This design was run with a modified .lib file in place of the original IHP SG13G2 PDK's. Gate delays, capacitances and power were changed (see the excerpt below), so these are not the results of the original IHP SG13G2. The PDK's .lef, .gds and wire RC files are unchanged.

[src/rtl/pipe_pkg.sv]
// Shared types for the skid-buffered pipeline register.
package pipe_pkg;

  localparam int OCC_W = 2;

  // Number of held entries equals the encoded state value.
  typedef enum logic [1:0] {
    EMPTY = 2'd0,
    BUSY  = 2'd1,
    FULL  = 2'd2
  } skid_state_t;

  // Map a controller state to the count of held entries.
  function automatic logic [OCC_W-1:0] occ_of(input skid_state_t s);
    logic [OCC_W-1:0] occ;
    case (s)
      EMPTY:   occ = 2'd0;
      BUSY:    occ = 2'd1;
      FULL:    occ = 2'd2;
      default: occ = 2'd0;
    endcase
    return occ;
  endfunction

endpackage

[src/rtl/skid_ctrl.sv]
// Handshake controller for a 2-entry skid register: tracks how many entries
// are held and tells the datapath which register to load. All handshake
// outputs decode from the state register only, so out_ready never reaches
// in_ready combinationally.
module skid_ctrl
  import pipe_pkg::*;
(
  input  logic        clk,
  input  logic        reset,
  input  logic        flush,
  input  logic        in_valid,
  input  logic        out_ready,
  output skid_state_t state,
  output logic        in_ready,
  output logic        out_valid,
  output logic        load_main,
  output logic        load_skid,
  output logic        main_from_skid
);

  skid_state_t state_nxt;
  logic        in_fire;
  logic        out_fire;

  assign in_ready  = (state != FULL);
  assign out_valid = (state != EMPTY);
  assign in_fire   = in_valid & in_ready;
  assign out_fire  = out_valid & out_ready;

  // State register; reset discards everything immediately.
  always_ff @(posedge clk or posedge reset) begin
    if (reset) state <= EMPTY;
    else       state <= state_nxt;
  end

  // Next state and load enables; flush wins and suppresses every load.
  always_comb begin
    state_nxt      = state;
    load_main      = 1'b0;
    load_skid      = 1'b0;
    main_from_skid = (state == FULL);
    if (flush) begin
      state_nxt = EMPTY;
    end else begin
      case (state)
        EMPTY: begin
          if (in_fire) begin
            load_main = 1'b1;
            state_nxt = BUSY;
          end
        end
        BUSY: begin
          if (in_fire && out_fire) begin
            load_main = 1'b1;
          end else if (in_fire) begin
            load_skid = 1'b1;
            state_nxt = FULL;
          end else if (out_fire) begin
            state_nxt = EMPTY;
          end
        end
        FULL: begin
          // in_ready is low here, so only the drain path exists.
          if (out_fire) begin
            load_main = 1'b1;
            state_nxt = BUSY;
          end
        end
        default: state_nxt = EMPTY;
      endcase
    end
  end

endmodule

[src/rtl/pipe_skid_reg.sv]
// Pipeline-stage register with valid/ready on both sides and a skid entry,
// giving full throughput with registered in_ready. The main register always
// holds the head entry and drives out_data directly.
module pipe_skid_reg
  import pipe_pkg::*;
#(
  parameter int              SIZE      = 64,
  parameter logic [SIZE-1:0] RESET_VAL = '0
) (
  input  logic             clk,
  input  logic             reset,
  input  logic             flush,
  input  logic             in_valid,
  output logic             in_ready,
  input  logic [SIZE-1:0]  in_data,
  output logic             out_valid,
  input  logic             out_ready,
  output logic [SIZE-1:0]  out_data,
  output logic [OCC_W-1:0] occupancy
);

  skid_state_t     state;
  logic            load_main;
  logic            load_skid;
  logic            main_from_skid;
  logic [SIZE-1:0] main_p1;
  logic [SIZE-1:0] skid_p1;
  logic [SIZE-1:0] main_in;

  skid_ctrl u_ctrl (
    .clk            (clk),
    .reset          (reset),
    .flush          (flush),
    .in_valid       (in_valid),
    .out_ready      (out_ready),
    .state          (state),
    .in_ready       (in_ready),
    .out_valid      (out_valid),
    .load_main      (load_main),
    .load_skid      (load_skid),
    .main_from_skid (main_from_skid)
  );

  // When draining from FULL the skid entry moves forward; otherwise new data enters.
  assign main_in = main_from_skid ? skid_p1 : in_data;

  // ---- stage boundary: input -> held entries ----

  // Head register; loads only on an accepted word or a skid promotion.
  always_ff @(posedge clk or posedge reset) begin
    if (reset)          main_p1 <= RESET_VAL;
    else if (load_main) main_p1 <= main_in;
  end

  // Skid register; captures the word accepted while the head is stalled.
  always_ff @(posedge clk or posedge reset) begin
    if (reset)          skid_p1 <= RESET_VAL;
    else if (load_skid) skid_p1 <= in_data;
  end

  assign out_data  = main_p1;
  assign occupancy = occ_of(state);

endmodule

[config.mk]
export PLATFORM = ihp-sg13g2
export DESIGN_NAME = pipe_skid_reg
export DESIGN_NICKNAME = d
export VERILOG_FILES = /design/src/rtl/pipe_pkg.sv /design/src/rtl/skid_ctrl.sv /design/src/rtl/pipe_skid_reg.sv
export SDC_FILE = /design/constraint.sdc
export NUM_CORES = 1
export LEC_CHECK = 0
export ABC_AREA = 1
export BUFFER_PORTS_ARGS = -buffer_cell sg13g2_buf_2
export CORE_ASPECT_RATIO = 1.1
export CORE_UTILIZATION = 60
export DETAILED_ROUTE_END_ITERATION = 7
export HOLD_SLACK_MARGIN = 0.15
export LIB_FILES = /design/modified/sg13g2_stdcell_typ_1p20V_25C.lib
export PLACE_DENSITY = 0.87
export SETUP_SLACK_MARGIN = 0.2
export SYNTH_ARGS = -nofsm -noshare
export SYNTH_HDL_FRONTEND = slang
export SYNTH_HIERARCHICAL = 1
export SYNTH_SLANG_ARGS = --single-unit
[constraint.sdc]
create_clock -name clk -period 5.2 [get_ports clk]
set_input_delay 0.78 -clock clk [delete_from_list [all_inputs] [get_ports clk]]
set_output_delay 0.78 -clock clk [all_outputs]
set_load 0.1 [all_outputs]
[ihp-sg13g2_excerpts/config.mk]
# From ihp-sg13g2/config.mk (excerpt)
# The design's config.mk overrides what is set with ?=.
export DONT_USE_CELLS += \
sg13g2_lgcp_1 \
sg13g2_sighold \
sg13g2_slgcp_1 \
sg13g2_dfrbp_2
export CORE_MARGIN ?= 17.5
export PLACE_DENSITY ?= 0.65
export MIN_ROUTING_LAYER    ?= Metal2
export MAX_ROUTING_LAYER    ?= Metal5
[ihp-sg13g2_excerpts/tech.lef]
# From ihp-sg13g2/lef/sg13g2_tech.lef (excerpt)
LAYER Metal2
  TYPE ROUTING ;
  DIRECTION VERTICAL ;
  PITCH 0.48 ;
  WIDTH 0.20 ;
END Metal2
LAYER Metal3
  TYPE ROUTING ;
  DIRECTION HORIZONTAL ;
  PITCH 0.42 ;
  WIDTH 0.20 ;
END Metal3
LAYER Metal4
  TYPE ROUTING ;
  DIRECTION VERTICAL ;
  PITCH 0.48 ;
  WIDTH 0.20 ;
END Metal4
LAYER Metal5
  TYPE ROUTING ;
  DIRECTION HORIZONTAL ;
  PITCH 0.42 ;
  WIDTH 0.20 ;
END Metal5
# From ihp-sg13g2/lef/sg13g2_stdcell.lef (excerpt)
SITE CoreSite
  CLASS CORE ;
  SIZE 0.48 BY 3.78 ;
END CoreSite
[ihp-sg13g2_excerpts/setRC.tcl]
# From ihp-sg13g2/setRC.tcl (excerpt)
# kohm/um and pF/um, for estimates until the routed wires are extracted.
set_layer_rc -layer Metal2 -resistance 2.53519E-03 -capacitance 1.69121E-04
set_layer_rc -layer Metal3 -resistance 1.54329E-03 -capacitance 1.82832E-04
set_layer_rc -layer Metal4 -resistance 6.31424E-04 -capacitance 1.66454E-04
set_layer_rc -layer Metal5 -resistance 6.84051E-04 -capacitance 8.57431E-05
set_wire_rc -signal -resistance 2.07259E-03 -capacitance 1.73072E-04
set_wire_rc -clock -resistance 2.48603E-03 -capacitance 1.44812E-04
[ihp-sg13g2_excerpts/modified/cells.lib]
/* Modified .lib (not the original IHP SG13G2 values) */
/* An excerpt, not the whole library; the values are the modified ones that the flow read. Cells:
   for some kinds of gate, the type with the most total area after synthesis of the first run. It
   also covers part of the worst setup path after synthesis of the first run. Delay tables are given
   for some arcs of that path, cut to the rows and columns near its slews and loads. Further tables
   are examples, with their first few index points only. Everything else is left out. */
/* /design/modified/sg13g2_stdcell_typ_1p20V_25C.lib (modified) */
library (sg13g2_stdcell_typ_1p20V_25C) {
  delay_model : table_lookup;
  capacitive_load_unit (1,pf);
  leakage_power_unit : "1pW";
  time_unit : "1ns";
  voltage_unit : "1V";
  input_threshold_pct_fall : 50;
  input_threshold_pct_rise : 50;
  nom_voltage : 1.2;
  output_threshold_pct_fall : 50;
  output_threshold_pct_rise : 50;
  slew_lower_threshold_pct_fall : 20;
  slew_lower_threshold_pct_rise : 20;
  slew_upper_threshold_pct_fall : 80;
  slew_upper_threshold_pct_rise : 80;
  power_lut_template (POWER_7x7ds1) {
    variable_1 : input_transition_time;
    variable_2 : total_output_net_capacitance;
  }
  lu_table_template (TIMING_DELAY_7x7ds1) {
    variable_1 : input_net_transition;
    variable_2 : total_output_net_capacitance;
  }
  power_lut_template (passive_POWER_7x1ds1) {
    variable_1 : input_transition_time;
  }
  cell (sg13g2_a21oi_2) {
    area : 14.5152;
    cell_leakage_power : 98.4468;
    pin (Y) {
      direction : "output";
      function : "!((A1*A2)+B1)";
      timing () {
        related_pin : "A1";
        timing_sense : negative_unate;
        timing_type : combinational;
        cell_rise (TIMING_DELAY_7x7ds1) {
          index_1 ("0.0186, 0.0966");
          index_2 ("0.001, 0.0468");
          values ( \
            "0.0324438, 0.135675", \
            "0.0511464, 0.160279" \
          );
        }
      }
      internal_power () {
        related_pin : "B1";
        rise_power (POWER_7x7ds1) {
          index_1 ("0.0186, 0.0966");
          index_2 ("0.001, 0.0468, 0.078");
          values ( \
            "0.00466025, 0.00573237, 0.00564499", \
            "0.00464585, 0.00526864, 0.00521311" \
          );
        }
      }
    }
    pin (A1) {
      direction : "input";
      capacitance : 0.00540613;
    }
    pin (A2) {
      direction : "input";
      capacitance : 0.00565466;
    }
    pin (B1) {
      direction : "input";
      capacitance : 0.0052453;
    }
  }
  cell (sg13g2_and2_1) {
    area : 9.072;
    cell_leakage_power : 83.9421;
    pin (X) {
      direction : "output";
      function : "(A*B)";
      timing () {
        related_pin : "A";
        timing_sense : positive_unate;
        timing_type : combinational;
        cell_rise (TIMING_DELAY_7x7ds1) {
          index_1 ("0.0186, 0.0966");
          index_2 ("0.001, 0.0234, 0.039");
          values ( \
            "0.051712, 0.105364, 0.139452", \
            "0.07682, 0.131231, 0.16526" \
          );
        }
      }
    }
    pin (A) {
      direction : "input";
      capacitance : 0.00193235;
    }
    pin (B) {
      direction : "input";
      capacitance : 0.00192745;
    }
  }
  cell (sg13g2_buf_16) {
    area : 45.36;
    cell_leakage_power : 1136.02;
    pin (X) {
      direction : "output";
      function : "A";
      timing () {
        related_pin : "A";
        timing_sense : positive_unate;
        timing_type : combinational;
        cell_rise (TIMING_DELAY_7x7ds1) {
          index_1 ("0.0186, 0.0966, 0.174");
          index_2 ("0.001, 0.3744, 0.624");
          values ( \
            "0.0498129, 0.115648, 0.154863", \
            "0.0833129, 0.150211, 0.189342", \
            "0.105043, 0.173735, 0.212693" \
          );
        }
      }
      internal_power () {
        related_pin : "A";
        rise_power (POWER_7x7ds1) {
          index_1 ("0.0186, 0.0966");
          index_2 ("0.001, 0.3744, 0.624");
          values ( \
            "0.0754449, 0.0839577, 0.0845251", \
            "0.0742586, 0.0801672, 0.0821281" \
          );
        }
      }
    }
    pin (A) {
      direction : "input";
      capacitance : 0.0155154;
    }
  }
  cell (sg13g2_dfrbpq_1) {
    area : 48.9888;
    cell_leakage_power : 377.782;
    pin (Q) {
      direction : "output";
      function : "IQ";
      timing () {
        related_pin : "CLK";
        timing_sense : non_unate;
        timing_type : rising_edge;
        cell_rise (TIMING_DELAY_7x7ds1) {
          index_1 ("0.0186, 0.0966, 0.174");
          index_2 ("0.001, 0.0234, 0.039");
          values ( \
            "0.162564, 0.230418, 0.275467", \
            "0.201638, 0.27009, 0.315259", \
            "0.228334, 0.29666, 0.341818" \
          );
        }
      }
    }
    pin (CLK) {
      direction : "input";
      capacitance : 0.00185569;
      internal_power () {
        rise_power (passive_POWER_7x1ds1) {
          index_1 ("0.0186, 0.0966, 0.174");
          values ( \
            "0.0086165, 0.00831519, 0.00833578" \
          );
        }
      }
    }
    pin (D) {
      direction : "input";
      capacitance : 0.000951145;
    }
    pin (RESET_B) {
      direction : "input";
      capacitance : 0.00340806;
    }
    ff (IQ,IQN) {
      clear : "RESET_B'";
      clocked_on : "CLK";
      next_state : "D";
    }
  }
  cell (sg13g2_inv_1) {
    area : 5.4432;
    cell_leakage_power : 49.7725;
    pin (Y) {
      direction : "output";
      function : "!(A)";
      timing () {
        related_pin : "A";
        timing_sense : negative_unate;
        timing_type : combinational;
        cell_fall (TIMING_DELAY_7x7ds1) {
          index_1 ("0.0186, 0.0966, 0.174");
          index_2 ("0.001, 0.0234");
          values ( \
            "0.0157082, 0.0569971", \
            "0.0313505, 0.0931015", \
            "0.0398214, 0.119997" \
          );
        }
      }
    }
    pin (A) {
      direction : "input";
      capacitance : 0.00223661;
    }
  }
  cell (sg13g2_mux2_1) {
    area : 18.144;
    cell_leakage_power : 120.706;
    pin (X) {
      direction : "output";
      function : "(!S*A0)+(S*A1)";
      timing () {
        related_pin : "A0";
        timing_sense : positive_unate;
        timing_type : combinational;
        cell_rise (TIMING_DELAY_7x7ds1) {
          index_1 ("0.0186, 0.0966, 0.174");
          index_2 ("0.001, 0.0234");
          values ( \
            "0.055989, 0.106037", \
            "0.081157, 0.13144", \
            "0.0982836, 0.1492" \
          );
        }
      }
    }
    pin (A0) {
      direction : "input";
      capacitance : 0.0025303;
    }
    pin (A1) {
      direction : "input";
      capacitance : 0.002625;
    }
    pin (S) {
      direction : "input";
      capacitance : 0.00459578;
    }
  }
  cell (sg13g2_nand2_2) {
    area : 10.8864;
    cell_leakage_power : 85.1154;
    pin (Y) {
      direction : "output";
      function : "!(A*B)";
      timing () {
        related_pin : "A";
        timing_sense : negative_unate;
        timing_type : combinational;
        cell_rise (TIMING_DELAY_7x7ds1) {
          index_1 ("0.0186, 0.0966, 0.174");
          index_2 ("0.001, 0.0468");
          values ( \
            "0.0204448, 0.0866931", \
            "0.0389719, 0.129352", \
            "0.0479238, 0.162963" \
          );
        }
      }
    }
    pin (A) {
      direction : "input";
      capacitance : 0.00564754;
    }
    pin (B) {
      direction : "input";
      capacitance : 0.00577026;
    }
  }
  cell (sg13g2_nor2_1) {
    area : 7.2576;
    cell_leakage_power : 35.6571;
    pin (Y) {
      direction : "output";
      function : "!(A+B)";
      timing () {
        related_pin : "B";
        timing_sense : negative_unate;
        timing_type : combinational;
        cell_rise (TIMING_DELAY_7x7ds1) {
          index_1 ("0.0186, 0.0966");
          index_2 ("0.0648, 0.108, 0.18");
          values ( \
            "0.385874, 0.621716, 1.01435", \
            "0.42005, 0.656289, 1.04938" \
          );
        }
      }
    }
    pin (A) {
      direction : "input";
      capacitance : 0.00246295;
    }
    pin (B) {
      direction : "input";
      capacitance : 0.00236444;
    }
  }
  cell (sg13g2_o21ai_1) {
    area : 9.072;
    cell_leakage_power : 105.111;
    pin (Y) {
      direction : "output";
      function : "!((A1+A2)*B1)";
      timing () {
        related_pin : "A1";
        timing_sense : negative_unate;
        timing_type : combinational;
        cell_rise (TIMING_DELAY_7x7ds1) {
          index_1 ("0.0186, 0.0966");
          index_2 ("0.001, 0.0234, 0.039");
          values ( \
            "0.0541416, 0.181138, 0.268097", \
            "0.0772321, 0.207386, 0.294574" \
          );
        }
      }
    }
    pin (A1) {
      direction : "input";
      capacitance : 0.00262981;
    }
    pin (A2) {
      direction : "input";
      capacitance : 0.00260567;
    }
    pin (B1) {
      direction : "input";
      capacitance : 0.00250351;
    }
  }
}
(results with the modified .lib)
# The excerpt's cells in the synthesized netlist of the first run
[synth_cells_by_type]
columns = ["cell_type", "count", "area_um2"]
rows = [
  ["dfrbpq_1", 130, 6368.5],
  ["a21oi_2", 122, 1770.9],
  ["buf_16", 29, 1315.4],
  ["mux2_1", 64, 1161.2],
  ["nand2_2", 62, 675.0],
  ["nor2_1", 69, 500.8],
  ["inv_1", 8, 43.5],
  ["o21ai_1", 2, 18.1],
  ["and2_1", 1, 9.1],
  ["types not in the excerpt (9)", 30, 364.7],
  ["total", 517, 12227.2],
]

# Slew, load and delay along the worst setup path after synthesis of the first run
# Ideal clock, no wire load.
[synth_path_start]
path_type = "register to output"
launch_clock_arrival_ns = 0.0000
[synth_path_arcs]
columns = ["cell_type", "arc", "edges", "in_slew_ns", "load_cap_pF", "arc_delay_ns"]
rows = [
  ["dfrbpq_1", "CLK->Q", "rise->rise", 0.0000, 0.0197, 0.2097],
  ["inv_1", "A->Y", "rise->fall", 0.0924, 0.0042, 0.0393],
  ["nor2_1", "B->Y", "fall->rise", 0.0265, 0.1000, 0.5815],
]
[synth_path_end]
arrival_time_ns = 0.8305
required_ns = 4.4200
slack_ns = 3.5895

(results with the modified .lib)
==> run_results.csv, run 1 <==
group,metric,value,unit
sta,hold_viol,0,
sta,max_freq,511,MHz
min_path,hold_depth,2,
synth,synth_top_area_share,52.1,%
layout,multi_input_area,4330,um2
sta,drv_fanout,1,
floorplan,start_util,61.1,%
power,leakage,261,nW
power,peakVddDrop,7.81,mV
route,wl_per_cell,29.2,um
layout,fill_cells,847,
floorplan,pin_count,137,
synth,synth_cell_types,18,
place,io_buffers,136,
floorplan,dieArea,31600,um2
clock_tree,cts_hold_buffers,0,
route,ant_nets,0,
clock_tree,cts_root_buf,"buf_8",
layout,synthToLayoutAreaGrowth,14.6,%
min_path,min-delay-start,"skid_p1[62]$_DFFE_PP0P_",
sta,finalSetupTns,0,ns
global_route,grt_max_degree,17,
route,via_per_inst,5.99,
worst_setup_path,rr_startpoint,"u_ctrl/state[1]$_DFFE_PP0P_",
global_route,antenna_found_initial,0,
worst_setup_path,worstPathCellList,"buf_2 > nand2_2 > nor3_2 > buf_1 > buf_1 > buf_1 > buf_1 > mux2_1",
global_route,grt_pass1_wl,33.6,mm
layout,drive_above_1_share,51.0,%
synth,ys_ff_latch,130,
clock_tree,clock-sinks,130,
min_path,hold-path-endpoint,"out_data[62]$_DFFE_PP0P_",
floorplan,die_width,171,um
synth,synthTopCellsByCount,"dfrbpq_1, a21oi_2, nor2_1",
floorplan,core.rowCount,39,
clock_tree,postCtsSetupBuffers,0,
worst_setup_path,cp_common_cell,"buf_1",
synth,yosysMostFrequentCell,"dfrbpq_1",
place,place.gp.congestion,0.509,
worst_setup_path,crit_family,"buffers and inverters",
route,drt_iter0_drc,217,
synth,yosys_warnings,4,
global_route,grt_usage,9.30,%
outcome,violations,"fanout limit",
place,place_inst,686,
synth,syn_nets,586,
layout,regArea,6370,um2
global_route,grt_overflow_total,0,
min_path,hold_path.class,"reg2reg",
layout,final_cell_count_no_fill,737,
worst_setup_path,cp-end-kind,"register",
worst_setup_path,max_stage_delay,0.25,ns
sta,fin_skew,0.00784,ns
worst_setup_path,start_kind,"input pin",
worst_setup_path,slowest_stage,"nor3_2",
synth,synth_top_flop_cell,"dfrbpq_1",
place,dpl_worst_slack,2.95,ns
floorplan,core_area,20000,um2
synth,synth_area,12200,um2
sta,worst_slew_pin_slew,0.271,ns
clock_tree,cts_resized,0,
synth,yosys.area.top_type,"dfrbpq_1",
clock_tree,clk_pin_slew,0.02,ns
clock_tree,clockBufferDepth,3,
floorplan,taps,0,
synth,avgSynthCellArea,23.7,um2
layout,utilization,70.0,%
route,route.detailed.drc,0,
worst_setup_path,r2r_cells,8,
sta,rsz0062_at_grt,"no",
worst_setup_path,critPathMaxFanout,8,
clock_tree,numCtsBuffers,49,
worst_setup_path,path_buf_inv,5,
clock_tree,insertion_delay,0.31,ns
run,maxCapViolations,0,
route,dr.pass1.iters,4,
worst_setup_path,r2r_slack,3.50,ns
power,p_per_area,262,nW/um2
route,num_vias,4411,
sta,finalCritPeriodShare,37.7,%
route,wirelength,21.5,mm
worst_setup_path,cp.arrival,2.14,ns
sta,slew_headroom,89.2,%
sta,maxSlewViolCount,0,
floorplan,die_h,185,um
sta,worst_slack,3.24,ns
clock_tree,htree_levels,5,
synth,synth_area_leaders,"dfrbpq_1, a21oi_2, buf_16",
worst_setup_path,required,5.38,ns
outcome,outcome,"complete, but fails checks",
global_route,grt_pass1_vias,4887,
place,hpwlAfterDp,16.5,mm
synth,seq_area_frac_synth,52.1,%
synth,netlist_instances,517,
clock_tree,cts_tree,"done",
sta,fin_crit,1.96,ns
layout,fin_nets,806,
worst_setup_path,crit_type,"in2reg",
worst_setup_path,worst_r2r_endpoint,"skid_p1[37]$_DFFE_PP0P_",
sta,setup_viol,0,
layout,antenna_cells,0,
flip-flops by register name (all words and copies together) (netlist names):
signal	count
skid_p1	64
u_ctrl/state	2
out_data	64
worst max-delay path by stage:
stage | start | cells past startpoint | endpoint | slack [ns]
3_5_place_dp | in_valid | 8 | skid_p1[34]$_DFFE_PP0P_ | 2.95
6_report | in_valid | 8 | skid_p1[37]$_DFFE_PP0P_ | 3.24
5_1_grt | in_valid | 8 | skid_p1[32]$_DFFE_PP0P_ | 3.11
4_1_cts | in_valid | 8 | skid_p1[37]$_DFFE_PP0P_ | 3.26
2_1_floorplan | reset | 1 | out_data[0]$_DFFE_PP0P_ | 3.01
3_3_place_gp | flush | 9 | skid_p1[39]$_DFFE_PP0P_ | 3.01
layer usage:
| metal | track usage [%] | vias up | wire length (um) |
|---|---|---|---|
| Metal1 | - | 2297 | - |
| Metal2 | 25.0 | 2051 | 12600 |
| Metal3 | 13.3 | 63 | 8620 |
| Metal4 | 0.143 | 0 | 345 |
| Metal5 | 0 | - | 0 |
metrics by stage:
stage                     instance area (um2)  power (mW)  hold slack [ns]
after floorplan                         12200        2.26            0.265
after global placement                  12500        2.40            0.270
after detailed placement                12500        2.43            0.278
after CTS                               14000        3.69            0.286
after global routing                    14000        3.80            0.285
final                                   14000        3.67            0.287
power breakdown:
part / internal [mW] / switching (mW)
clock: 0.938 / 0.314
sequential: 1.40 / 0.130
combinational: 0.227 / 0.668
cells in the final DEF (no fill, tap or decap), drive strengths merged:
cell type,instances
a21oi,132
and2,1
buf,255
dfrbpq,130
inv,11
mux2,64
nand2,67
nor2,72
nor2b,1
nor3,2
o21ai,2
tightest hold or removal path, delay by kind of cell, from the launching register on:
family,cells,cell delay (ns)
DFF,1,0.17
and+or+nand+nor,1,0.04
AOI/OAI and AO/OA,1,0.04
logic make-up after synthesis:
logic type | after synthesis | synth area share (%)
AO/OA/AOI/OAI | 134 | 15.4
flip-flops | 130 | 52.1
AND/OR/NAND/NOR | 143 | 10.5
buffers and inverters | 46 | 12.5
multiplexers | 64 | 9.50
cell type report:
class / count / share of cell area [%]
clock buffers: 51 / 10.8
multi-input cells: 341 / 30.9
flip-flops and latches: 130 / 45.4
repair buffers: 204 / 12.3
inverters: 11 / 0.518
(Power assumes the default switching activity.)
==> run 2, diff against run 1 <==
--- a/config.mk
+++ b/config.mk
@@ -8,11 +8,11 @@
 export ABC_AREA = 1
 export BUFFER_PORTS_ARGS = -buffer_cell sg13g2_buf_2
 export CORE_ASPECT_RATIO = 1.1
-export CORE_UTILIZATION = 60
+export CORE_UTILIZATION = 56
 export DETAILED_ROUTE_END_ITERATION = 7
 export HOLD_SLACK_MARGIN = 0.15
 export LIB_FILES = /design/modified/sg13g2_stdcell_typ_1p20V_25C.lib
-export PLACE_DENSITY = 0.87
+export PLACE_DENSITY = 0.82
 export SETUP_SLACK_MARGIN = 0.2
 export SYNTH_ARGS = -nofsm -noshare
 export SYNTH_HDL_FRONTEND = slang
==> constraint.sdc (replaced) <==
create_clock -name clk -period 1.95 [get_ports clk]
set_input_delay 0.2925 -clock clk [delete_from_list [all_inputs] [get_ports clk]]
set_output_delay 0.2925 -clock clk [all_outputs]
set_load 0.1 [all_outputs]
(results with the modified .lib)
==> run 2 against run 1 <==
  * The run still ends with fanout limit unresolved
  * Die area increased by 5.7%
  * First-iteration DRC count increased by 13%
  * Non-clock buffer count increased by 62
  * Sequential power increased to 2.7 times the previous value
  * Clock power increased to 2.7 times the previous value
  * Flip-flop and latch count unchanged
  * Critical endpoint is now out_data[13]$_DFFE_PP0P_
  * Largest power group unchanged
==> run_results.csv, run 2 (synthesis results as in run 1) <==
group,metric,value,unit
worst_setup_path,r2r_cells,8,
sta,slew_headroom,88.1,%
power,peakVddDrop,5.92,mV
clock_tree,cts_tree,"done",
sta,drv_fanout,1,
layout,final_cell_mix,"buf_2, dfrbpq_1, a21oi_2, buf_1, nor2_1",
global_route,grt_pass1_wl,36.5,mm
sta,fin_crit,1.54,ns
global_route,grt_max_degree,17,
clock_tree,cts_hold_buffers,25,
clock_tree,clk_pin_slew,0.02,ns
layout,synthToLayoutAreaGrowth,22.0,%
route,dr.pass1.iters,4,
sta,rsz0062_at_grt,"no",
floorplan,die_h,190,um
floorplan,die_width,176,um
sta,worst_slew_pin_slew,0.299,ns
power,p_per_area,665,nW/um2
route,num_vias,4866,
global_route,antenna_found_initial,0,
global_route,grt_usage,9.59,%
min_path,hold_path.class,"in2reg",
route,wl_per_cell,30.6,um
sta,finalCritPeriodShare,79.1,%
route,ant_nets,0,
worst_setup_path,critPathMaxFanout,8,
route,wirelength,24.4,mm
route,route.detailed.drc,0,
place,hpwlAfterDp,17.4,mm
clock_tree,cts_resized,0,
layout,fin_nets,868,
min_path,hold_depth,2,
layout,mostFrequentLayoutCell,"buf_2",
floorplan,core_area,21200,um2
outcome,violations,"fanout limit",
route,drt_iter0_drc,245,
global_route,grt_pass1_vias,5089,
sta,setup_viol,0,
sta,maxSlewViolCount,0,
layout,final_cell_count_no_fill,799,
layout,antenna_cells,0,
power,p_comb_share,25.1,%
place,place.gp.congestion,0.509,
layout,utilization,70.4,%
power,p_sw_share,30.6,%
layout,fill_cells,886,
min_path,min-delay-start,"in_data[57]",
clock_tree,clockBufferDepth,3,
place,place_inst,700,
layout,regArea,6370,um2
floorplan,pin_count,137,
power,intPower,6.89,mW
power,power_frac_clock,33.7,%
place,io_buffers,136,
worst_setup_path,start_kind,"register",
clock_tree,htree_levels,5,
power,leakage,283,nW
layout,drive_above_1_share,47.9,%
worst_setup_path,required,2.13,ns
floorplan,dieArea,33400,um2
floorplan,core.rowCount,40,
layout,multi_input_area,4330,um2
clock_tree,insertion_delay,0.30,ns
clock_tree,clock-sinks,130,
run,maxCapViolations,0,
outcome,outcome,"complete, but fails checks",
global_route,grt_overflow_total,0,
layout,design_area,14900,um2
route,via_per_inst,6.09,
power,seqPwrFrac,41.2,%
power,p_sw,3.04,mW
worst_setup_path,cp.arrival,1.72,ns
clock_tree,postCtsSetupBuffers,0,
sta,max_freq,648,MHz
sta,fin_skew,0.00664,ns
sta,hold_viol,0,
floorplan,start_util,57.7,%
clock_tree,numCtsBuffers,49,
clock_tree,cts_root_buf,"buf_8",
worst_setup_path,crit_type,"reg2reg",
worst_setup_path,rr_startpoint,"u_ctrl/state[1]$_DFFE_PP0P_",
place,dpl_cell_area,12600,um2
worst_setup_path,critPathLaunch,"u_ctrl/state[1]$_DFFE_PP0P_",
sta,finalSetupTns,0,ns
worst_setup_path,cp-end-kind,"register",
floorplan,taps,0,
[run 2: worst max-delay path: stages (launching register included)]
cell and delay [ns]:
dfrbpq_1 0.23, inv_2 0.04, nor2_1 0.14, buf_1 0.19, buf_1 0.20, buf_1 0.21, buf_1 0.24, nand2_2 0.10
a21oi_2 0.07
[run 2: cell type report]
type	count	share of cell area [%]
clock buffers	51	10.2
flip-flops and latches	130	42.7
repair buffers	266	17.6
inverters	11	0.486
multi-input cells	341	29.0
[run 2: per-layer routing]
layer,wire (um),up-vias,global-route usage [%]
Metal5,0,-,0
Metal4,659,0,0.0809
Metal3,9710,114,13.9
Metal2,14000,2323,25.7
Metal1,-,2429,-
[run 2: power by group through the flow]
| stage | logic (mW) | registers, mW | clock network (mW) |
|---|---|---|---|
| after floorplan | 0.790 | 5.23 | 0 |
| after global placement | 2.36 | 4.06 | 0 |
| after detailed placement | 2.41 | 4.09 | 0 |
| after CTS | 2.46 | 4.08 | 3.37 |
| after global routing | 2.61 | 4.15 | 3.51 |
| final | 2.49 | 4.09 | 3.35 |
[run 2: worst paths after layout]
kind	endpoint	slack, ns
setup / recovery	out_data[13]$_DFFE_PP0P_	0.41
hold / removal	skid_p1[57]$_DFFE_PP0P_	0.16
max in group asynchronous	out_data[18]$_DFFE_PP0P_	1.07
setup reg to reg	out_data[13]$_DFFE_PP0P_	0.41
hold reg to reg	out_data[62]$_DFFE_PP0P_	0.29
min in group asynchronous	u_ctrl/state[1]$_DFFE_PP0P_	0.19
[run 2: stage by stage]
stage	setup slack [ns]	hold WS, ns	total power, mW
after floorplan	0.251	0.265	6.02
after global placement	0.508	0.273	6.42
after detailed placement	0.446	0.283	6.50
after CTS	0.394	0.150	9.91
after global routing	0.313	0.150	10.3
final	0.407	0.165	9.93
==> run 3, diff against run 2 <==
==> constraint.sdc (replaced) <==
create_clock -name clk -period 1.45 [get_ports clk]
set_input_delay 0.2175 -clock clk [delete_from_list [all_inputs] [get_ports clk]]
set_output_delay 0.2175 -clock clk [all_outputs]
set_load 0.1 [all_outputs]
(results with the modified .lib)
==> run 3 against run 2 <==
  * The flow still finishes with violations (fanout limit)
  * Highest routed layer unchanged
  * Core utilization grew 1.7 points
  * Fmax increased by 30%
  * Non-clock buffer count rose by 20
  * Sequential share of layout area shrank 0.99 points
==> run_results.csv, run 3 (synthesis results as in run 1) <==
group,metric,value,unit
outcome,outcome,"complete, but fails checks",
outcome,violations,"fanout limit",
route,via_per_inst,5.97,
place,io_buffers,136,
route,route.detailed.drc,0,
sta,rsz0062_at_grt,"no",
worst_setup_path,worstPathCellList,"inv_2 > nor2_1 > buf_2 > buf_1 > buf_2 > nand2_1 > a21oi_1",
power,p_per_area,876,nW/um2
global_route,grt_usage,10.1,%
layout,synthToLayoutAreaGrowth,24.9,%
global_route,grt_max_degree,17,
route,dr.pass1.iters,4,
sta,hold_viol,0,
worst_setup_path,max_stage_delay,0.24,ns
worst_setup_path,critPathLaunch,"u_ctrl/state[1]$_DFFE_PP0P_",
floorplan,dieArea,33400,um2
sta,finalCritPeriodShare,82.1,%
route,metal2Wirelength,13.6,mm
route,ant_nets,0,
layout,fill_cells,849,
sta,setup_viol,0,
route,drt_iter0_drc,322,
route,route.metal3.wl,9.89,mm
floorplan,core_area,21200,um2
floorplan,core.rowCount,40,
clock_tree,htree_levels,5,
clock_tree,numCtsBuffers,49,
worst_setup_path,cp-end-kind,"register",
layout,final_cell_mix,"buf_2, dfrbpq_1, a21oi_2, nor2_1, buf_1",
sta,finalHoldWorstSlack,0.186,ns
worst_setup_path,start_kind,"register",
place,place.gp.congestion,0.515,
sta,finalSetupTns,0,ns
sta,slew_headroom,90.3,%
floorplan,die_width,176,um
sta,drv_fanout,1,
route,wl_per_cell,29.8,um
layout,final_cell_count_no_fill,819,
sta,max_freq,840,MHz
layout,drive_above_1_share,48.4,%
worst_setup_path,cp_common_cell,"buf_2",
worst_setup_path,required,1.63,ns
sta,fin_crit,1.19,ns
layout,antenna_cells,0,
power,leakage,283,nW
layout,mostFrequentLayoutCell,"buf_2",
worst_setup_path,cp.arrival,1.37,ns
clock_tree,clock-sinks,130,
floorplan,taps,0,
min_path,hold_depth,5,
sta,maxSlewViolCount,0,
worst_setup_path,slowest_stage,"dfrbpq_1",
route,num_vias,4891,
clock_tree,cts_root_buf,"buf_8",
min_path,hold_path.class,"in2reg",
min_path,min-delay-start,"in_valid",
layout,regArea,6370,um2
place,hpwlAfterDp,16.9,mm
clock_tree,cts_tree,"done",
worst_setup_path,critPathMaxFanout,8,
power,peakVddDrop,9.76,mV
global_route,grt_pass1_wl,38.5,mm
floorplan,start_util,57.7,%
place,place_inst,701,
sta,fin_skew,0.0106,ns
global_route,grt_pass1_vias,5321,
layout,multi_input_area,4330,um2
sta,worst_slew_pin_slew,0.242,ns
route,wirelength,24.4,mm
worst_setup_path,r2r_slack,0.26,ns
layout,fin_nets,888,
global_route,antenna_found_initial,0,
route,routed-wl-metal4,899,um
floorplan,pin_count,137,
run,maxCapViolations,0,
worst_setup_path,r2r_cells,7,
clock_tree,postCtsSetupBuffers,0,
clock_tree,insertion_delay,0.31,ns
worst_setup_path,crit_type,"reg2reg",
clock_tree,clockBufferDepth,3,
clock_tree,clk_pin_slew,0.02,ns
power,finalPower,13.4,mW
global_route,grt_overflow_total,0,
worst_setup_path,rr_startpoint,"u_ctrl/state[1]$_DFFE_PP0P_",
floorplan,die_h,190,um
## run 3: worst paths after layout
kind                                               end
min in group asynchronous  u_ctrl/state[1]$_DFFE_PP0P_
max                           out_data[61]$_DFFE_PP0P_
min                        u_ctrl/state[1]$_DFFE_PP0P_
max in group asynchronous      skid_p1[60]$_DFFE_PP0P_
min reg2reg                   out_data[60]$_DFFE_PP0P_
max reg2reg                   out_data[61]$_DFFE_PP0P_
## run 3: routing by layer
metal | up-vias | global-route usage [%] | share of wire [%]
Metal1 | 2478 | - | -
Metal2 | 2283 | 27.1 | 56
Metal3 | 130 | 14.5 | 41
Metal4 | 0 | 0.148 | 3.7
Metal5 | - | 0 | 0
## run 3: timing repair
action | in CTS | in global routing
resized for setup | 3 | 7
hold endpoints to repair | 132 | 0
setup endpoints to repair | 13 | 60
hold buffers | 67 | 0
cloned | 0 | 0
## run 3: cell type report
| class | count | area share (%) |
|---|---|---|
| sequential | 130 | 41.7 |
| timing repair buffer | 286 | 19.5 |
| clock buffer | 51 | 9.94 |
| multi-input combinational | 341 | 28.4 |
| inverter | 11 | 0.499 |
## run 3: stage by stage
| step | utilization [%] | cell area [um2] | setup WS (ns) |
|---|---|---|---|
| final | 72.1 | 15300 | 0.259 |
| after detailed placement | 59.6 | 12600 | 0.121 |
| after global placement | 59.6 | 12600 | 0.197 |
| after floorplan | - | 12200 | 0.226 |
| after global routing | 72.1 | 15300 | 0.208 |
| after CTS | 72.0 | 15300 | 0.204 |
## run 3: power breakdown
group	total (mW)	internal [mW]	switching [mW]
clock	4.51	3.37	1.15
combinational	3.37	0.930	2.44
sequential	5.50	5.01	0.497
## run 3: worst max-delay path: cells and delay by family, from the launching register on
family,cells,cell delay [ns]
buffers and inverters,4,0.59
flip-flops,1,0.24
AND/OR/NAND/NOR,2,0.17
AO/OA/AOI/OAI,1,0.07
